<file path="src/rtl/mem_stage.sv">
// MEM stage and MEM/WB register; optional 4-beat 128-bit vector access.
// Define VECTOR_MEM_EN to enable vector beat sequencing.
module mem_stage #(
  parameter logic [31:0] NOP_INSTR = 32'h0000_0013,
  parameter int          LANES     = 4
) (
  input  logic                  clk,
  input  logic                  reset,
  input  logic                  wb_clear,
  input  logic                  wb_stall,
  input  logic [31:0]           mem_instr,
  input  logic                  mem_reg_write,
  input  logic                  mem_mem_write,
  input  logic                  mem_mem_read,
  input  logic [1:0]            mem_result_src,
  input  logic                  mem_vector_op,
  input  logic [32*LANES-1:0]   mem_alu_result,
  input  logic [32*LANES-1:0]   mem_write_data,
  input  logic [31:0]           mem_pc_plus_4,
  input  logic [32*LANES-1:0]   mem_imm_ext,
  input  logic [4:0]            mem_rd,
  input  logic [31:0]           mem_read_result,
  output logic [31:0]           wb_instr,
  output logic                  wb_reg_write,
  output logic [1:0]            wb_result_src,
  output logic                  wb_vector_op,
  output logic [32*LANES-1:0]   wb_alu_result,
  output logic [31:0]           wb_pc_plus_4,
  output logic [32*LANES-1:0]   wb_imm_ext,
  output logic [4:0]            wb_rd,
  output logic [32*LANES-1:0]   wb_read_result,
  output logic [31:0]           mem_data_memory_addr,
  output logic [31:0]           mem_data_memory_writedata,
  output logic                  mem_stall_all
);

  localparam int VW = 32 * LANES;

  logic          access;
  logic [1:0]    beat;
  logic          stall_all;
  logic [VW-1:0] load_rr;

  assign access = mem_mem_read | mem_mem_write;

`ifdef VECTOR_MEM_EN
  logic            vaccess;
  logic [2:0][31:0] lane;

  assign vaccess = access & mem_vector_op;

  // beat wraps 3->0 so the next access starts fresh
  always_ff @(posedge clk) begin
    if (reset) begin
      beat <= 2'd0;
      lane <= '0;
    end else if (vaccess && !wb_stall) begin
      beat <= beat + 2'd1;
      if (beat != 2'd3)
        lane[beat] <= mem_read_result;
    end
  end

  assign stall_all = vaccess & (beat != 2'd3);
  assign mem_data_memory_writedata =
    mem_write_data[{beat, 5'b0} +: 32];
  assign load_rr = vaccess
    ? {mem_read_result, lane[2], lane[1], lane[0]}
    : {{(VW-32){1'b0}}, mem_read_result};
`else
  logic unused_ok;

  assign beat      = 2'd0;
  assign stall_all = 1'b0;
  assign mem_data_memory_writedata = mem_write_data[31:0];
  assign load_rr   = {{(VW-32){1'b0}}, mem_read_result};
  assign unused_ok = ^{access, mem_write_data[VW-1:32]};
`endif

  assign mem_data_memory_addr =
    mem_alu_result[31:0] + {28'd0, beat, 2'b00};
  assign mem_stall_all = stall_all;

  // a vector access holds WB until its last beat lands
  always_ff @(posedge clk) begin
    if (reset || wb_clear) begin
      wb_instr       <= NOP_INSTR;
      wb_reg_write   <= 1'b0;
      wb_result_src  <= 2'b00;
      wb_vector_op   <= 1'b0;
      wb_alu_result  <= '0;
      wb_pc_plus_4   <= 32'd0;
      wb_imm_ext     <= '0;
      wb_rd          <= 5'd0;
      wb_read_result <= '0;
    end else if (!wb_stall && !stall_all) begin
      wb_instr       <= mem_instr;
      wb_reg_write   <= mem_reg_write;
      wb_result_src  <= mem_result_src;
      wb_vector_op   <= mem_vector_op;
      wb_alu_result  <= mem_alu_result;
      wb_pc_plus_4   <= mem_pc_plus_4;
      wb_imm_ext     <= mem_imm_ext;
      wb_rd          <= mem_rd;
      wb_read_result <= load_rr;
    end
  end

endmodule

</file>
<file path="config.mk">
export PLATFORM = ihp-sg13g2
export DESIGN_NAME = mem_stage
export DESIGN_NICKNAME = d
export VERILOG_FILES = /design/src/rtl/mem_stage.sv
export SDC_FILE = /design/constraint.sdc
export NUM_CORES = 1
export LEC_CHECK = 0
export BUFFER_PORTS_ARGS = -buffer_cell sg13g2_buf_2
export CELL_PAD_IN_SITES_DETAIL_PLACEMENT = 0
export CELL_PAD_IN_SITES_GLOBAL_PLACEMENT = 1
export CORE_AREA = 20 20 328 331
export DETAILED_ROUTE_END_ITERATION = 12
export DIE_AREA = 0 0 348 351
export PLACE_DENSITY_LB_ADDON = 0.1
export RECOVER_POWER = 25
export REMOVE_ABC_BUFFERS = 1
export SYNTH_ARGS = -nofsm -noshare
export SYNTH_HDL_FRONTEND = slang
export SYNTH_SLANG_ARGS = --single-unit
</file>
<file path="constraint.sdc">
create_clock -name clk -period 1 [get_ports clk]
set_input_delay 0.2 -clock clk [delete_from_list [all_inputs] [get_ports clk]]
set_output_delay 0.2 -clock clk [all_outputs]
set_load 0.005 [all_outputs]
</file>
==> metrics.yaml, run 1 <==
clock_network:
  tritoncts: "done"
  clk_pin_slew_ns: 0.03
  root_buffer: "buf_16"
  cts_sinks: 361
  cts_hold_buf: 0
  cts_setup_buffers: 0
  cts_buffers: 55
  htree_levels: 3
  clkLatencyLatePin_ns: 0.28
  clockBufferDepth: 3
  cts_resized: 0
power:
  power.density_mw_per_mm2: 822
  irDropWorstVdd_mv: 25.3
  p_leak_nw: 3420
  power_w: 0.0359
grt:
  grt_pass1_vias: 15600
  grt_usage_pct: 9.97
  globalRouteOverflowTotal: 0
  grt_max_degree: 9
  grt_pass1_wl_um: 131000
  antenna_found_initial: 0
timing:
  fmaxAchievable_mhz: 1120
  skew_ns: 0
  report.final.setup_viol: 0
  drv_fanout: 0
  finalHoldViolCount: 0
  drv_slew: 0
  slew_headroom_pct: 91.7
  fin_crit_sh_pct: 89.6
  period_minus_slack_ns: 0.896
  fin_tns_setup_ns: 0
  grt_setup_unrepaired: "false"
  worst_slew_pin_slew_ns: 0.208
route:
  detail_route.wl_per_cell_um: 32.7
  drt-total-wl_um: 97300
  routed-via-count: 14100
  drtAntennaViolNets: 0
  viasPerCell: 4.73
  drc: 0
  drt-initial-drc-count: 465
  drtPass1Iterations: 4
die:
  coreArea_mm2: 0.0942
  initial_core_util_pct: 33.9
  design.die.area_mm2: 0.122
  die_h_um: 351
  n_tap_cell: 0
  rows: 81
  die_x_um: 348
  num_io_pins: 1017
layout:
  final_nets: 3465
  syn_to_final_growth_pct: 36.6
  final_cell_count_no_fill: 2972
  diodes: 0
  fill_cells: 5750
  drive_gt1_share_pct: 36.6
place:
  port-buffer-count: 757
  place_inst: 2913
  place_hpwl_um: 84300
  routabilityCongestion: 0.643
critical_path:
  crit_arrival_ns: 1.06
  r2r-start: "wb_alu_result[19]"
  cp_top_family: "buffers and inverters"
  path_cells: "buf_1 > buf_8 > buf_8 > buf_1 > buf_1 > nand2b_1 > a21oi_1"
  crit_path_start: "wb_stall"
  reg2reg_slack_ns: 0.50
  required_ns: 1.16
  crit_path_frequent_cell: "buf_1"
  cp_max_fo: 8
  critPathKind: "in -> reg"
  crit_buf_inv: 5
  crit_path_start_kind: "primary input"
  slowest_stage: "buf_1"
  slowest_delay_ns: 0.18
  endpoint_kind: "register"
logic_synthesis:
  synth_area_leaders: "dfrbpq_1, nand2b_1, a21oi_2"
  post-synth-top-area-cell: "dfrbpq_1"
  synth_seq_area_share_pct: 55.4
  syn_area_mm2: 0.0319
  syn_inst: 1730
  synthDistinctLibCells: 15
  yosysWarnings: 1
  syn_avg_cell_area_um2: 18.5
  yosys_register_bits: 361
  yosysTopAreaCellShare_pct: 55.4
flow_run:
  maxCapViolCount: 0
hold_path:
  worstHoldPathType: "in -> reg"
  hp-start: "mem_imm_ext[66]"
status:
  outcome: "complete, no violations"
where the power goes:
part	switching, W	internal (W)	total, W
clock	0.00449	0.00843	0.0129
sequential	0.000143	0.0201	0.0202
combinational	0.00140	0.00133	0.00273
tightest hold or removal path, stage by stage:
cell and delay, ns:
buf_2 0.06, nand2b_1 0.03, a21oi_1 0.05
worst paths after layout:
check | to | cells past startpoint
worst max register to register | wb_alu_result[19] | 2
worst max-delay path | wb_imm_ext[45] | 7
worst min register to register | wb_instr[29] | 2
worst min-delay path | wb_imm_ext[66] | 3
flip-flops by register name, summed over array words and instances (netlist names):
name	cells
wb_alu_result	128
wb_imm_ext	128
wb_instr	32
wb_pc_plus_4	32
wb_rd	5
wb_read_result	32
wb_reg_write	1
wb_result_src	2
wb_vector_op	1
cells in the final DEF, fill, tap and decap left out, types with 3 or more instances in the layout:
cell	n
buf_2	764
nand2_1	361
nand2b_1	361
dfrbpq_1	361
tiehi	361
a21oi_2	200
buf_1	178
a21oi_1	158
tielo	97
buf_16	65
buf_8	35
buf_4	25
nand3_1	3
area by class of cell:
class / instances / area (µm²) / area share (%)
sequential: 361 / 17700 / 40.5
multi-input combinational: 1085 / 10300 / 23.5
tie: 458 / 3320 / 7.62
clock inverter: 1 / 5.44 / 0.0125
timing repair buffer: 1009 / 9730 / 22.3
clock buffer: 58 / 2630 / 6.03
synthesized netlist by cell type:
cell	instances
dfrbpq_1	361
nand2_1	361
nand2b_1	361
a21oi_2	216
buf_1	161
a21oi_1	142
buf_4	53
buf_16	27
buf_8	24
buf_2	17
nand3_1	3
nor2_1	1
or2_1	1
tiehi	1
tielo	1
cells by family after synthesis:
| family | share of synthesized area (%) |
|---|---|
| buffers and inverters | 12.2 |
| flip-flops | 55.4 |
| AND/OR/NAND/NOR | 18.6 |
| other | 0.0454 |
| AO/OA/AOI/OAI | 13.8 |
metrics by stage:
step | setup WS [ns] | area, µm² | utilization, % | hold WS (ns)
6_report | 0.104 | 43600 | 46.3 | 0.0886
5_1_grt | 0.0520 | 43600 | 46.3 | 0.0202
4_1_cts | 0.119 | 44000 | 46.7 | 0.0260
3_5_place_dp | -0.146 | 41400 | 43.9 | 0.284
3_3_place_gp | -0.0684 | 41400 | 43.9 | 0.280
2_1_floorplan | -4.43 | 31400 | - | 0.279
metal layers:
layer	wire length [µm]	share of wire [%]	vias up	track usage, %
Metal4	868	0.89	12	0.0452
Metal5	967	0.99	-	0.372
Metal3	53400	55	109	19.9
Metal1	-	-	7720	-
Metal2	42000	43	6217	19.3
No activity file was read; power rests on OpenSTA's default activity.
==> run 2, diff against run 1 <==
--- a/config.mk
+++ b/config.mk
@@ -11,7 +11,7 @@
 export CORE_AREA = 20 20 328 331
 export DETAILED_ROUTE_END_ITERATION = 12
 export DIE_AREA = 0 0 348 351
-export PLACE_DENSITY_LB_ADDON = 0.1
+export PLACE_DENSITY = 0.88
 export RECOVER_POWER = 25
 export REMOVE_ABC_BUFFERS = 1
 export SYNTH_ARGS = -nofsm -noshare
==> run 2 against run 1 <==
Compared with the run above: routed wire length decreased by 3.6%; critical path depth did not move; register-to-register slack about the same; fmax fell by 1.9%; non-clock buffer count is 1 higher; hold slack gained 0.0012 ns; power about the same; sequential power barely moved; sequential share of layout area about the same; final cell count about the same; cell area about the same; largest power group unchanged.
==> metrics.yaml, run 2 (synthesis gave the netlist of run 1 again) <==
timing:
  fin_ws_ns: 0.0869
  holdWs_ns: 0.0898
  drv_slew: 0
  drv_fanout: 0
  worst_slew_pin_slew_ns: 0.228
  slew_headroom_pct: 90.9
  finalHoldViolCount: 0
  fin_crit_sh_pct: 91.3
  period_minus_slack_ns: 0.913
  grt_setup_unrepaired: "false"
  skew_ns: 0
  fmaxAchievable_mhz: 1100
  report.final.setup_viol: 0
grt:
  grt_usage_pct: 9.56
  grt_pass1_vias: 15300
  globalRouteOverflowTotal: 0
  grt_pass1_wl_um: 127000
  antenna_found_initial: 2
  grt_max_degree: 9
layout:
  final_common_cell: "buf_2"
  reg.largest.list: "wb_alu_result: 128 flops, wb_imm_ext: 128 flops"
  final_cell_mix: "buf_2, nand2_1, nand2b_1, dfrbpq_1, tiehi"
  syn_to_final_growth_pct: 36.7
  drive_gt1_share_pct: 35.9
  final_area_mm2: 0.0437
  final_nets: 3466
  final_cell_count_no_fill: 2974
power:
  power.density_mw_per_mm2: 822
  pwr-share-seq_pct: 56.4
  combPwrFrac_pct: 7.6
  power.net_switching_w: 0.00600
  switching_share_pct: 16.7
  irDropWorstVdd_mv: 21.5
  power.share.clock_pct: 36.0
  p_int_w: 0.0299
  p_leak_nw: 3430
clock_network:
  cts_hold_buf: 0
  root_buffer: "buf_16"
  clkLatencyLatePin_ns: 0.28
  clockBufferDepth: 3
  cts_sinks: 361
  clk_pin_slew_ns: 0.02
  tritoncts: "done"
  htree_levels: 3
  cts_setup_buffers: 0
  cts_resized: 0
  cts_buffers: 55
critical_path:
  crit_buf_inv: 5
  reg2reg_depth: 2
  cp_max_fo: 8
  cp_top_family: "buffers and inverters"
  reg2reg_slack_ns: 0.51
  crit_arrival_ns: 1.08
  slowest_delay_ns: 0.19
  slowest_stage: "or2_1"
  regToRegEndpoint: "wb_pc_plus_4[19]"
  path_cells: "buf_1 > or2_1 > buf_8 > buf_1 > buf_8 > buf_2 > a21oi_1"
  r2r-start: "wb_pc_plus_4[19]"
  crit_path_start_kind: "primary input"
  required_ns: 1.16
  critPathKind: "in -> reg"
  endpoint_kind: "register"
place:
  place_hpwl_um: 80900
  port-buffer-count: 757
  dpl_cell_area_mm2: 0.0417
  dp_slack_ns: -0.170
  routabilityCongestion: 0.669
  place_inst: 2914
route:
  drtAntennaViolNets: 0
  routed-via-count: 14200
  drtPass1Iterations: 4
  viasPerCell: 4.79
  drc: 0
  drt-total-wl_um: 93800
  drt-initial-drc-count: 593
  detail_route.wl_per_cell_um: 31.6
hold_path:
  hp-start: "mem_instr[26]"
  worstHoldPathType: "in -> reg"
  hold_path_depth: 3
  whs_endpoint: "wb_instr[26]"
die:
  initial_core_util_pct: 33.9
  num_io_pins: 1017
  design.die.area_mm2: 0.122
  die_h_um: 351
  coreArea_mm2: 0.0942
  die_x_um: 348
  n_tap_cell: 0
  rows: 81
flow_run:
  maxCapViolCount: 0
status:
  outcome: "complete, no violations"
## run 2: cell count changes in the layout (fill, tap and decap cells not counted), sizes merged
| cell | before | now |
|---|---|---|
| antennanp | 0 | 1 |
| buf | 1067 | 1068 |
## run 2: area by class of cell
class | count | area (µm²)
multi-input cells | 1085 | 10200
clock inverters | 1 | 5.44
flip-flops and latches | 361 | 17700
fillers | 5649 | 50600
tie cells | 458 | 3320
diodes | 1 | 5.44
clock buffers | 58 | 2630
repair buffers | 1010 | 9820
## run 2: layer usage
layer	routed length, µm	part of all wire [%]	up-vias	global-route usage [%]
Metal5	827	0.88	-	0.400
Metal4	1400	1.5	16	0.310
Metal3	47900	51	208	17.6
Metal2	43700	47	6292	20.1
Metal1	-	-	7726	-
## run 2: power groups by stage
stage	sequential (W)	combinational, W	clock (W)
finish	0.0202	0.00273	0.0129
global route	0.0203	0.00299	0.0135
CTS	0.0202	0.00283	0.0130
detailed placement	0.0204	0.00281	0
global placement	0.0204	0.00279	0
floorplan	0.0204	0.00143	0
## run 2: worst reg2reg max path: stages (launching register included)
cell and delay (ns):
dfrbpq_1 0.22, nand2_1 0.08, a21oi_2 0.07
## run 2: how the worst max path moves through the flow
stage | startpoint | endpoint | slack (ns) | cells past startpoint
CTS | wb_alu_result[72] | wb_alu_result[72] | 0.10 | 1
finish | reset | wb_imm_ext[18] | 0.09 | 7
floorplan | reset | wb_alu_result[127] | -4.43 | 2
detailed placement | wb_stall | wb_imm_ext[100] | -0.17 | 8
global route | wb_stall | wb_read_result[3] | 0.05 | 7
global placement | reset | wb_imm_ext[18] | -0.08 | 7
## run 2: through the flow
stage	power, W	TNS [ns]	utilization (%)
after detailed placement	0.0232	-12.48	44.3
final	0.0359	0	46.3
after CTS	0.0361	0	47.1
after floorplan	0.0218	-1574.91	-
after global placement	0.0232	-9.33	44.2
after global routing	0.0368	0	46.3
==> run 3, diff against run 2 <==
--- a/config.mk
+++ b/config.mk
@@ -9,10 +9,11 @@
 export CELL_PAD_IN_SITES_DETAIL_PLACEMENT = 0
 export CELL_PAD_IN_SITES_GLOBAL_PLACEMENT = 1
 export CORE_AREA = 20 20 328 331
+export CTS_CLUSTER_SIZE = 7
 export DETAILED_ROUTE_END_ITERATION = 12
 export DIE_AREA = 0 0 348 351
 export PLACE_DENSITY = 0.88
-export RECOVER_POWER = 25
+export RECOVER_POWER = 50
 export REMOVE_ABC_BUFFERS = 1
 export SYNTH_ARGS = -nofsm -noshare
 export SYNTH_HDL_FRONTEND = slang
==> run 3 against run 2 <==
Compared with the run above: clock skew stayed put; fmax is 4.2% lower; sequential cell count stayed put; highest routed layer unchanged; final cell count is 0.24% higher; first-iteration DRC count is 11% lower; non-clock buffer count stayed put; critical endpoint is now wb_pc_plus_4[5]; hold slack worse by 0.0035 ns; global-route usage hardly changed; register-to-register slack hardly changed; critical path depth stayed put.
==> metrics.yaml, run 3 (synthesis gave the netlist of run 1 again) <==
critical_path:
  required_ns: 1.16
  r2r-start: "wb_alu_result[72]"
  crit_path_start_kind: "primary input"
  cp_max_fo: 7
  crit_arrival_ns: 1.12
  crit_path_start: "wb_stall"
  critPathKind: "in -> reg"
  endpoint_kind: "register"
power:
  combPwrFrac_pct: 7.2
  power.share.clock_pct: 38.2
  power_w: 0.0370
  p_leak_nw: 3440
  switching_share_pct: 16.5
  p_int_w: 0.0309
  power.density_mw_per_mm2: 852
  power.net_switching_w: 0.00613
  irDropWorstVdd_mv: 20.2
  pwr-share-seq_pct: 54.6
route:
  drt-initial-drc-count: 526
  drt-total-wl_um: 93900
  wl_metal4_um: 1610
  viasPerCell: 4.80
  wl_metal3_um: 48100
  drtAntennaViolNets: 0
  routed-via-count: 14300
  detail_route.wl_per_cell_um: 31.5
  drtPass1Iterations: 5
  wl_metal2_um: 43300
  top_layer_used: "Metal5"
  drc: 0
grt:
  grt_pass1_wl_um: 127000
  globalRouteOverflowTotal: 0
  grt_pass1_vias: 15400
  grt_usage_pct: 9.55
  antenna_found_initial: 2
  grt_max_degree: 9
die:
  die_x_um: 348
  initial_core_util_pct: 33.9
  n_tap_cell: 0
  num_io_pins: 1017
  die_h_um: 351
  rows: 81
  design.die.area_mm2: 0.122
  coreArea_mm2: 0.0942
place:
  routabilityCongestion: 0.669
  dp_slack_ns: -0.170
  dpl_cell_area_mm2: 0.0417
  place_hpwl_um: 80900
  port-buffer-count: 757
clock_network:
  cts_setup_buffers: 0
  root_buffer: "buf_16"
  clockBufferDepth: 3
  clkLatencyLatePin_ns: 0.29
  cts_sinks: 361
  tritoncts: "done"
  cts_buffers: 61
  clk_pin_slew_ns: 0.02
  cts_resized: 0
  htree_levels: 3
  cts_hold_buf: 0
layout:
  syn_to_final_growth_pct: 36.2
  final_cell_mix: "buf_2, nand2_1, nand2b_1, dfrbpq_1, tiehi"
  final_area_mm2: 0.0435
  reg.largest.list: "wb_alu_result: 128 flops, wb_imm_ext: 128 flops"
  final_nets: 3472
  drive_gt1_share_pct: 32.9
  fill_cells: 5689
  final_core_util_pct: 46.2
  final_common_cell: "buf_2"
timing:
  fmaxAchievable_mhz: 1050
  period_minus_slack_ns: 0.954
  finalHoldViolCount: 0
  grt_setup_unrepaired: "false"
  slew_headroom_pct: 89.8
  drv_slew: 0
  drv_fanout: 0
  fin_crit_sh_pct: 95.4
  fin_tns_setup_ns: 0
  skew_ns: 0
  report.final.setup_viol: 0
  fin_ws_ns: 0.0464
  worst_slew_pin_slew_ns: 0.256
hold_path:
  worstHoldPathType: "in -> reg"
  hp-start: "mem_read_result[31]"
flow_run:
  maxCapViolCount: 0
status:
  outcome: "complete, no violations"
[run 3: cell count changes in the layout (fill, tap and decap cells not counted), sizes merged]
cell	change
buf	+8
inv	-1
[run 3: cell type report]
type                    count  area [µm²]  area share, %
diodes                      1        5.44         0.0125
flip-flops and latches    361       17700           40.7
repair buffers           1010        9760           22.4
tie cells                 458        3320           7.64
multi-input cells        1085        9750           22.4
clock buffers              66        2970           6.83
[run 3: worst paths after layout]
kind,endpoint,slack [ns],depth (start not counted)
max,wb_pc_plus_4[5],0.05,7
min,wb_read_result[31],0.09,3
max reg2reg,wb_alu_result[72],0.51,2
min reg2reg,wb_alu_result[40],0.29,2
[run 3: power groups by stage]
stage | registers, W | logic (W) | clock network [W]
2_1_floorplan | 0.0204 | 0.00143 | 0
3_3_place_gp | 0.0204 | 0.00279 | 0
3_5_place_dp | 0.0204 | 0.00281 | 0
4_1_cts | 0.0202 | 0.00283 | 0.0143
5_1_grt | 0.0203 | 0.00293 | 0.0148
6_report | 0.0202 | 0.00267 | 0.0141
[run 3: critical path: stages]
cell	delay, ns
buf_1	0.12
buf_8	0.13
buf_1	0.23
buf_4	0.19
buf_2	0.10
nand2b_1	0.07
a21oi_1	0.07
[run 3: metal layers]
metal / up-vias / track usage, %
Metal3: 195 / 17.7
Metal4: 16 / 0.317
Metal1: 7738 / -
Metal2: 6362 / 19.9
Metal5: - / 0.400
[run 3: through the flow]
| step | hold slack [ns] | std cells |
|---|---|---|
| after floorplan | 0.279 | 1904 |
| after global placement | 0.281 | 2908 |
| after detailed placement | 0.285 | 2914 |
| after CTS | 0.00701 | 2980 |
| after global routing | 0.0141 | 2981 |
| final | 0.0863 | 2981 |
